**src/rtl/tap_ctrl_ir_dr.sv**
```systemverilog
// tap_ctrl_ir_dr: IEEE 1149.1-style TAP controller with IR, BYPASS, IDCODE and one user DR.
// Latency: shift registers update on each rising clk edge; TDO is combinational from the active LSB.
// Backpressure: none; JTAG is clocked by the host and every edge is accepted.
//
// Ports:
//   clk, TRST        - TCK and synchronous active-high test reset
//   TMS, TDI         - mode select and serial data in
//   TDO, TDO_EN      - serial data out and its enable (high in Shift_DR/Shift_IR)
//   state            - current TAP state (4'd0..4'd15)
//   ir_out           - current instruction
//   user_capture     - parallel value captured into the user shift register
//   user_dr          - user register parallel output
//   user_update      - one-cycle pulse when user_dr is written
module tap_ctrl_ir_dr #(
  parameter int                  IR_WIDTH     = 4,
  parameter int                  DR_WIDTH     = 8,
  parameter logic [31:0]         IDCODE_VAL   = 32'h0BA0_0477,
  parameter logic [IR_WIDTH-1:0] INSTR_IDCODE = 4'h1,
  parameter logic [IR_WIDTH-1:0] INSTR_USER   = 4'h8
) (
  input  logic                clk,
  input  logic                TRST,
  input  logic                TMS,
  input  logic                TDI,
  output logic                TDO,
  output logic                TDO_EN,
  output logic [3:0]          state,
  output logic [IR_WIDTH-1:0] ir_out,
  input  logic [DR_WIDTH-1:0] user_capture,
  output logic [DR_WIDTH-1:0] user_dr,
  output logic                user_update
);

  typedef enum logic [3:0] {
    TEST_LOGIC_RESET = 4'd0,
    RUN_TEST_IDLE    = 4'd1,
    SELECT_DR_SCAN   = 4'd2,
    CAPTURE_DR       = 4'd3,
    SHIFT_DR         = 4'd4,
    EXIT1_DR         = 4'd5,
    PAUSE_DR         = 4'd6,
    EXIT2_DR         = 4'd7,
    UPDATE_DR        = 4'd8,
    SELECT_IR_SCAN   = 4'd9,
    CAPTURE_IR       = 4'd10,
    SHIFT_IR         = 4'd11,
    EXIT1_IR         = 4'd12,
    PAUSE_IR         = 4'd13,
    EXIT2_IR         = 4'd14,
    UPDATE_IR        = 4'd15
  } tap_state_e;

  tap_state_e          state_q, state_d;
  logic [IR_WIDTH-1:0] ir_sr_q, ir_sr_d;
  logic [IR_WIDTH-1:0] ir_q, ir_d;
  logic                byp_q, byp_d;
  logic [31:0]         id_sr_q, id_sr_d;
  logic [DR_WIDTH-1:0] usr_sr_q, usr_sr_d;
  logic [DR_WIDTH-1:0] user_dr_q, user_dr_d;
  logic                upd_q, upd_d;

  logic sel_id;
  logic sel_user;
  logic dr_lsb;

  // Any code other than IDCODE or USER (including all-ones) falls through to BYPASS.
  assign sel_id   = (ir_q == INSTR_IDCODE);
  assign sel_user = (ir_q == INSTR_USER);
  assign dr_lsb   = sel_id ? id_sr_q[0] : (sel_user ? usr_sr_q[0] : byp_q);

  // State register
  always_ff @(posedge clk) begin
    if (TRST) begin
      state_q <= TEST_LOGIC_RESET;
    end else begin
      state_q <= state_d;
    end
  end

  // Next-state logic: standard 1149.1 TAP graph
  always_comb begin
    state_d = state_q;
    case (state_q)
      TEST_LOGIC_RESET: state_d = TMS ? TEST_LOGIC_RESET : RUN_TEST_IDLE;
      RUN_TEST_IDLE:    state_d = TMS ? SELECT_DR_SCAN   : RUN_TEST_IDLE;
      SELECT_DR_SCAN:   state_d = TMS ? SELECT_IR_SCAN   : CAPTURE_DR;
      CAPTURE_DR:       state_d = TMS ? EXIT1_DR         : SHIFT_DR;
      SHIFT_DR:         state_d = TMS ? EXIT1_DR         : SHIFT_DR;
      EXIT1_DR:         state_d = TMS ? UPDATE_DR        : PAUSE_DR;
      PAUSE_DR:         state_d = TMS ? EXIT2_DR         : PAUSE_DR;
      EXIT2_DR:         state_d = TMS ? UPDATE_DR        : SHIFT_DR;
      UPDATE_DR:        state_d = TMS ? SELECT_DR_SCAN   : RUN_TEST_IDLE;
      SELECT_IR_SCAN:   state_d = TMS ? TEST_LOGIC_RESET : CAPTURE_IR;
      CAPTURE_IR:       state_d = TMS ? EXIT1_IR         : SHIFT_IR;
      SHIFT_IR:         state_d = TMS ? EXIT1_IR         : SHIFT_IR;
      EXIT1_IR:         state_d = TMS ? UPDATE_IR        : PAUSE_IR;
      PAUSE_IR:         state_d = TMS ? EXIT2_IR         : PAUSE_IR;
      EXIT2_IR:         state_d = TMS ? UPDATE_IR        : SHIFT_IR;
      UPDATE_IR:        state_d = TMS ? SELECT_DR_SCAN   : RUN_TEST_IDLE;
      default:          state_d = TEST_LOGIC_RESET;
    endcase
  end

  // Datapath next-state: actions are keyed on the state being left at this edge.
  // Pause/Exit states fall through to the hold defaults.
  always_comb begin
    ir_sr_d   = ir_sr_q;
    ir_d      = ir_q;
    byp_d     = byp_q;
    id_sr_d   = id_sr_q;
    usr_sr_d  = usr_sr_q;
    user_dr_d = user_dr_q;
    upd_d     = 1'b0;
    case (state_q)
      TEST_LOGIC_RESET: ir_d = INSTR_IDCODE;
      CAPTURE_IR:       ir_sr_d = {{(IR_WIDTH-1){1'b0}}, 1'b1};
      SHIFT_IR: begin
        ir_sr_d               = ir_sr_q >> 1;
        ir_sr_d[IR_WIDTH-1]   = TDI;
      end
      UPDATE_IR:        ir_d = ir_sr_q;
      CAPTURE_DR: begin
        if (sel_id)        id_sr_d  = IDCODE_VAL;
        else if (sel_user) usr_sr_d = user_capture;
        else               byp_d    = 1'b0;
      end
      SHIFT_DR: begin
        if (sel_id) begin
          id_sr_d     = id_sr_q >> 1;
          id_sr_d[31] = TDI;
        end else if (sel_user) begin
          usr_sr_d             = usr_sr_q >> 1;
          usr_sr_d[DR_WIDTH-1] = TDI;
        end else begin
          byp_d = TDI;
        end
      end
      UPDATE_DR: begin
        if (sel_user) begin
          user_dr_d = usr_sr_q;
          upd_d     = 1'b1;
        end
      end
      default: ;
    endcase
  end

  // TRST wins over every datapath action, including mid-shift.
  always_ff @(posedge clk) begin
    if (TRST) begin
      ir_sr_q   <= '0;
      ir_q      <= INSTR_IDCODE;
      byp_q     <= 1'b0;
      id_sr_q   <= '0;
      usr_sr_q  <= '0;
      user_dr_q <= '0;
      upd_q     <= 1'b0;
    end else begin
      ir_sr_q   <= ir_sr_d;
      ir_q      <= ir_d;
      byp_q     <= byp_d;
      id_sr_q   <= id_sr_d;
      usr_sr_q  <= usr_sr_d;
      user_dr_q <= user_dr_d;
      upd_q     <= upd_d;
    end
  end

  // TDO follows the active chain's LSB through the whole DR or IR column; zero elsewhere.
  always_comb begin
    TDO = 1'b0;
    case (state_q)
      CAPTURE_DR, SHIFT_DR, EXIT1_DR, PAUSE_DR, EXIT2_DR, UPDATE_DR: TDO = dr_lsb;
      CAPTURE_IR, SHIFT_IR, EXIT1_IR, PAUSE_IR, EXIT2_IR, UPDATE_IR: TDO = ir_sr_q[0];
      default: TDO = 1'b0;
    endcase
  end

  assign TDO_EN      = (state_q == SHIFT_DR) || (state_q == SHIFT_IR);
  assign state       = state_q;
  assign ir_out      = ir_q;
  assign user_dr     = user_dr_q;
  assign user_update = upd_q;

endmodule

```
**config.mk**
```make
export PLATFORM = asap7
export DESIGN_NAME = tap_ctrl_ir_dr
export DESIGN_NICKNAME = d
export VERILOG_FILES = /design/src/rtl/tap_ctrl_ir_dr.sv
export SDC_FILE = /design/constraint.sdc
export NUM_CORES = 1
export LEC_CHECK = 0
export ABC_CLOCK_PERIOD_IN_PS = 280
export BUFFER_PORTS_ARGS = -buffer_cell BUFx4_ASAP7_75t_R
export CAP_MARGIN = 20
export CORE_ASPECT_RATIO = 0.6
export CORE_MARGIN = 1
export CORE_UTILIZATION = 40
export CORNER = TC
export DETAILED_ROUTE_END_ITERATION = 10
export REMOVE_ABC_BUFFERS = 1
export SYNTH_ARGS = -nofsm -noshare
export SYNTH_HDL_FRONTEND = slang
export SYNTH_SLANG_ARGS = --single-unit
```
**constraint.sdc**
```tcl
# times in ps, capacitances in fF
create_clock -name clk -period 280 [get_ports clk]
set_input_delay 56 -clock clk [delete_from_list [all_inputs] [get_ports clk]]
set_output_delay 56 -clock clk [all_outputs]
set_load 5 [all_outputs]
```
== Word level (Yosys, flattened, before mapping) ==
Index checks and enable logic that the tools add are counted.

* Bits in registers: 62

* Equal/unequal tests: 25
* Bitwise logic cells: 1
* Reduce and logical (&&, ||, !) cells: 15
* Multiplexer cells: 32

{| class="wikitable"
|+ Operators with widths
! kind !! number
|-
| 32-bit 2-to-1 mux || 2
|-
| 32-bit case mux with 2 select lines || 1
|-
| 4-bit case mux with 12 select lines || 1
|-
| 4-bit == test (second input constant) || 9
|-
| 8-bit 2-to-1 mux || 4
|-
| 4-bit by 3-bit == test with 1-bit output (second input constant) || 4
|-
| 4-bit 2-to-1 mux || 4
|-
| 2-bit != test (second input constant) || 8
|-
| 4-bit case mux with 2 select lines || 2
|-
| 8-bit case mux with 2 select lines || 1
|-
| 6-bit OR reduction || 2
|-
| 1-bit 2-to-1 mux || 10
|-
| 5-bit AND reduction || 2
|-
| 4-bit by 1-bit == test with 1-bit output (second input constant) || 2
|-
| 4-bit by 2-bit == test with 1-bit output (second input constant) || 2
|-
| 2-bit 2-to-1 mux || 3
|-
| 3-bit 2-to-1 mux || 2
|-
| 2-bit nonzero test || 3
|-
| 2-bit OR reduction || 3
|-
| 4-bit zero test || 1
|-
| 1-bit case mux with 2 select lines || 2
|-
| 3-bit AND reduction || 1
|-
| 3-bit OR reduction || 1
|-
| 2-bit AND reduction || 1
|-
| 2 further kinds || 2
|}

== Depth between registers and ports, before layout ==
* Word-level depth: 4
* Gate-level depth with buffers: 7

== Least setup slack after synthesis ==
OpenSTA, ideal clock, no wires.

* Path kind: register to output
* From: register state_q[0], in the netlist state[0]
* To: output port TDO_EN
* Buffers on the path: 2
* Required time: 224.0 ps
* Setup slack: 0.6 ps
* Arrival: 223.4 ps
* Cell stages (with the launch flop): 6
* Cell sequence: DFFHQNx1 > AND2x4 > AND3x2 > BUFx6f > BUFx2 > AO21x1

* Longest elaborated chain between the ends: 2

{| class="wikitable"
|+ RTL lines
! item !! RTL line !! source
|-
| start: declaration || 53 || <nowiki>tap_state_e state_q, state_d;</nowiki>
|-
| start signal: assignment || 76 || <nowiki>state_q <= state_d;</nowiki>
|-
| 4-bit by 3-bit == test with 1-bit output / 4-bit == test (equally long branches) || 179 || <nowiki>assign TDO_EN = (state_q == SHIFT_DR) || (state_q == SHIFT_IR);</nowiki>
|-
| 1-bit logical OR (*) || 179 ||
|-
| end: declaration || 26 || <nowiki>output logic TDO_EN,</nowiki>
|}

Every way passes the cells marked *; elsewhere a longest branch is shown, timed or not.

== Worst setup path after layout ==
* From: register ir_q[3], in the netlist ir_out[3]
* To: output port TDO

* Longest elaborated chain between the ends: 4

{| class="wikitable"
|+ RTL lines
! item !! RTL line !! source
|-
| start: declaration || 55 || <nowiki>logic [IR_WIDTH-1:0] ir_q, ir_d;</nowiki>
|-
| start signal: assignment || 160 || <nowiki>ir_q <= ir_d;</nowiki>
|-
| 4-bit == test || 68 || <nowiki>assign sel_user = (ir_q == INSTR_USER);</nowiki>
|-
| 1-bit 2-to-1 mux || 69 || <nowiki>assign dr_lsb = sel_id ? id_sr_q[0] : (sel_user ? usr_sr_q[0] : byp_q);</nowiki>
|-
| 1-bit 2-to-1 mux (*) || 69 ||
|-
| 1-bit case mux with 2 select lines (*) || 172 || <nowiki>case (state_q)</nowiki>
|-
| end: declaration || 25 || <nowiki>output logic TDO,</nowiki>
|}

Marked as above.

==> results by group <==
Timing
  • Max Slew Vio Count: 0
  • Fmax: 3.15 GHz
  • Worst Skew: 3.89 ps
  • Slack of the critical path: -37.2 ps
  • Period utilization: 113%
  • Worst slew margin: 72.6%
  • Worst Max-Slew Pin Slew: 87.7 ps
  • Hold Vio Cnt, Final: 0
  • RSZ-0062 raised after global routing: yes
  • Final Setup Violations: 2
  • Minimum clock period: 317 ps

Floorplan
  • IO Count: 31
  • Die area: 155 µm²
  • Placeable Area: 104 µm²
  • Die Wd: 15.4 µm
  • Die Ht: 10.1 µm
  • Row count: 29
  • Initial Util: 41.4%

Synth
  • Sequential cell area fraction in the yosys report: 41.8%
  • Count leader, synth: DFFHQNx1
  • Share of the synthesized area in the top cell type: 41.8%
  • Yosys cell types: 33
  • Synthesized area: 43.2 µm²
  • Main synth FF type: DFFHQNx1
  • Synth Register Bits: 62
  • List of most frequent post-synthesis cells: DFFHQNx1, INVx1, AO32x1
  • Syn_area_per_cell: 0.138 µm²
  • Mapped Cells: 312
  • Asr flop ratio synth: 0%
  • Synth warn: 1
  • Leading area contributor after synthesis: DFFHQNx1
  • Area contributors post-synth: DFFHQNx1, AOI221x1, AO32x1

Setup path
  • Crit path kind: flop to output pin
  • Slowest stage cell, crit path: DFFHQNx2
  • Crit path largest cell delay: 75 ps
  • Crit end category: output pin
  • CP Data Required Time: 224 ps
  • Worst path cell trace: AND2x2 > AO21x1 > AO221x1 > AOI21x1 > BUFx6f
  • Critical path arrival: 261 ps
  • Crit path max fanout: 6
  • Crit start category: flop

Run status
  • Failing checks: setup timing
  • Status: complete, but fails checks

Clock network
  • CTS Buf Count: 9
  • Hold_buf cts: 0
  • Worst-path clk slew: 22 ps
  • Clk buf depth: 2
  • CTS Sinks: 62
  • CTS H-tree lvls: 3
  • CTS root buffer: BUFx4
  • Clock latency on the worst-skew pair: 62 ps
  • CTS tree: built

Placement
  • Gpl congestion: 0.545
  • Detailed placement HPWL: 577 µm
  • PortBufs: 30
  • Placed instance count: 386

Route
  • Detailed Route WL: 834 µm
  • Drt initial violations: 50
  • Wirelength per Cell: 2.00 µm
  • Drt pass-1 iters: 4
  • DRC Markers: 0
  • Antenna viol nets, final: 0
  • Via count: 3,006
  • Vias per cell: 7.21

Pwr
  • Total power draw: 0.000549 W
  • Pleak: 51.2 nW
  • Cell area power density: 10,700 mW/mm²
  • Peak VDD IR: 3.09 mV

Hold path
  • HP Class: primary input to flop

Cells and area
  • Non-filler cells, final: 417
  • ANT cells: 0
  • P&R area growth vs syn: 18.2%
  • Final nets: 366
  • Share of layout cells above drive strength 1: 35.9%

Global route
  • Overflow after GRT: 0
  • Total track usage: 6.98%
  • First-pass GRT wire length: 1.38 mm
  • Largest net degree at the start of global routing: 33
  • Vias in the first global route: 2,792

Flow run
  • Max Cap Viol: 0
[worst paths after layout]
path | from | end | slack, ps | depth (start not counted)
max | ir_out[3]$_SDFFE_PP0P_ | TDO | -37 | 5
min | TRST | ir_sr_q[1]$_SDFFE_PP0P_ | 26 | 2
max reg2reg | state[3]$_SDFF_PP0_ | id_sr_q[3]$_SDFFE_PP0P_ | 4 | 7
min reg2reg | ir_sr_q[3]$_SDFFE_PP0P_ | ir_out[3]$_SDFFE_PP0P_ | 54 | 1
[registers in the layout, summed over array words and instances (netlist names)]
register and cells:
byp_q 1, id_sr_q 32, ir_out 4, ir_sr_q 4
state 4, user_dr 8, user_update 1, usr_sr_q 8
[per-stage QoR]
stage               TNS, ps  hold WS [ps]  cell area (µm²)  util [%]  setup WS [ps]
finish                -49.2          26.3             51.1      48.9          -37.2
global route          -66.9          23.6             51.1      48.9          -46.2
CTS                   -52.0          23.9             50.6      48.4          -39.0
detailed placement        0          55.0             46.9      44.9           16.5
global placement          0          55.3             46.9      44.9           19.9
floorplan             -2261          50.7             40.6         -          -75.2
[area by class of cell]
type,instances,area [µm²]
multi-input combinational,181,20.9
fill,524,53.4
tap,58,1.69
inverter,39,1.94
timing repair buffer,61,6.36
sequential,62,18.1
clock buffer,13,1.79
clock inverter,3,0.248
[worst max-delay path: cells and delay by family (launching register included)]
family	cells	cell delay [ps]
AOI/OAI and AO/OA	3	72
and+or+nand+nor	1	29
buffers and inverters	1	22
DFF	1	75
[kinds of logic after synthesis]
logic type / share of synthesized area [%]
AOI/OAI and AO/OA: 33.0
DFF: 41.8
xor gates and xnor gates: 0.742
and+or+nand+nor: 14.1
buffers and inverters: 10.3
[layer usage]
metal,vias to the layer above,GRT usage [%],routed length [µm]
M1,1213,-,-
M2,1623,17.7,381
M3,146,11.4,359
M4,24,3.01,71
M5,0,2.12,21
M6,0,0,0
M7,-,0,0
[where the power goes]
part | leakage, nW | switching [W] | internal, W
combinational | 34.8 | 0.0000296 | 0.0000238
sequential | 13.7 | 0.00000259 | 0.000266
clock | 2.65 | 0.000101 | 0.000126
total | 51.2 | 0.000133 | 0.000416
[cell usage in the layout (no fill, tap or decap)]
master,count
DFFHQNx1,59
BUFx4,35
INVx1,33
AO32x1,25
AO21x1,24
BUFx3,23
NOR2x1,20
AOI221x1,20
OA21x2,12
AOI21x1,12
OA211x2,10
OR3x1,8
BUFx6f,7
AND2x2,6
OR2x2,6
BUFx4f,6
AND3x1,5
NAND2x1,5
AND4x1,5
OR4x1,5
OAI21x1,4
INVx3,3
OAI22x1,3
DFFHQNx2,3
INVx5,2
INVx2,2
AND4x2,2
AND3x4,2
XNOR2x2,2
BUFx10,2
INVx6,1
INVx4,1
AO221x1,1
AND2x4,1
NOR2x2,1
AOI211x1,1
OA22x2,1
BUFx24,1
[repair_timing]
| item | 4_1_cts | 5_1_grt |
|---|---|---|
| cloned | 0 | 0 |
| endpoints found under the setup margin | 2 | 32 |
| gates resized for setup | 18 | 6 |
| setup buffers | 11 | 4 |
| pin swaps | 5 | 3 |
No activity file was read; power rests on OpenSTA's default activity.
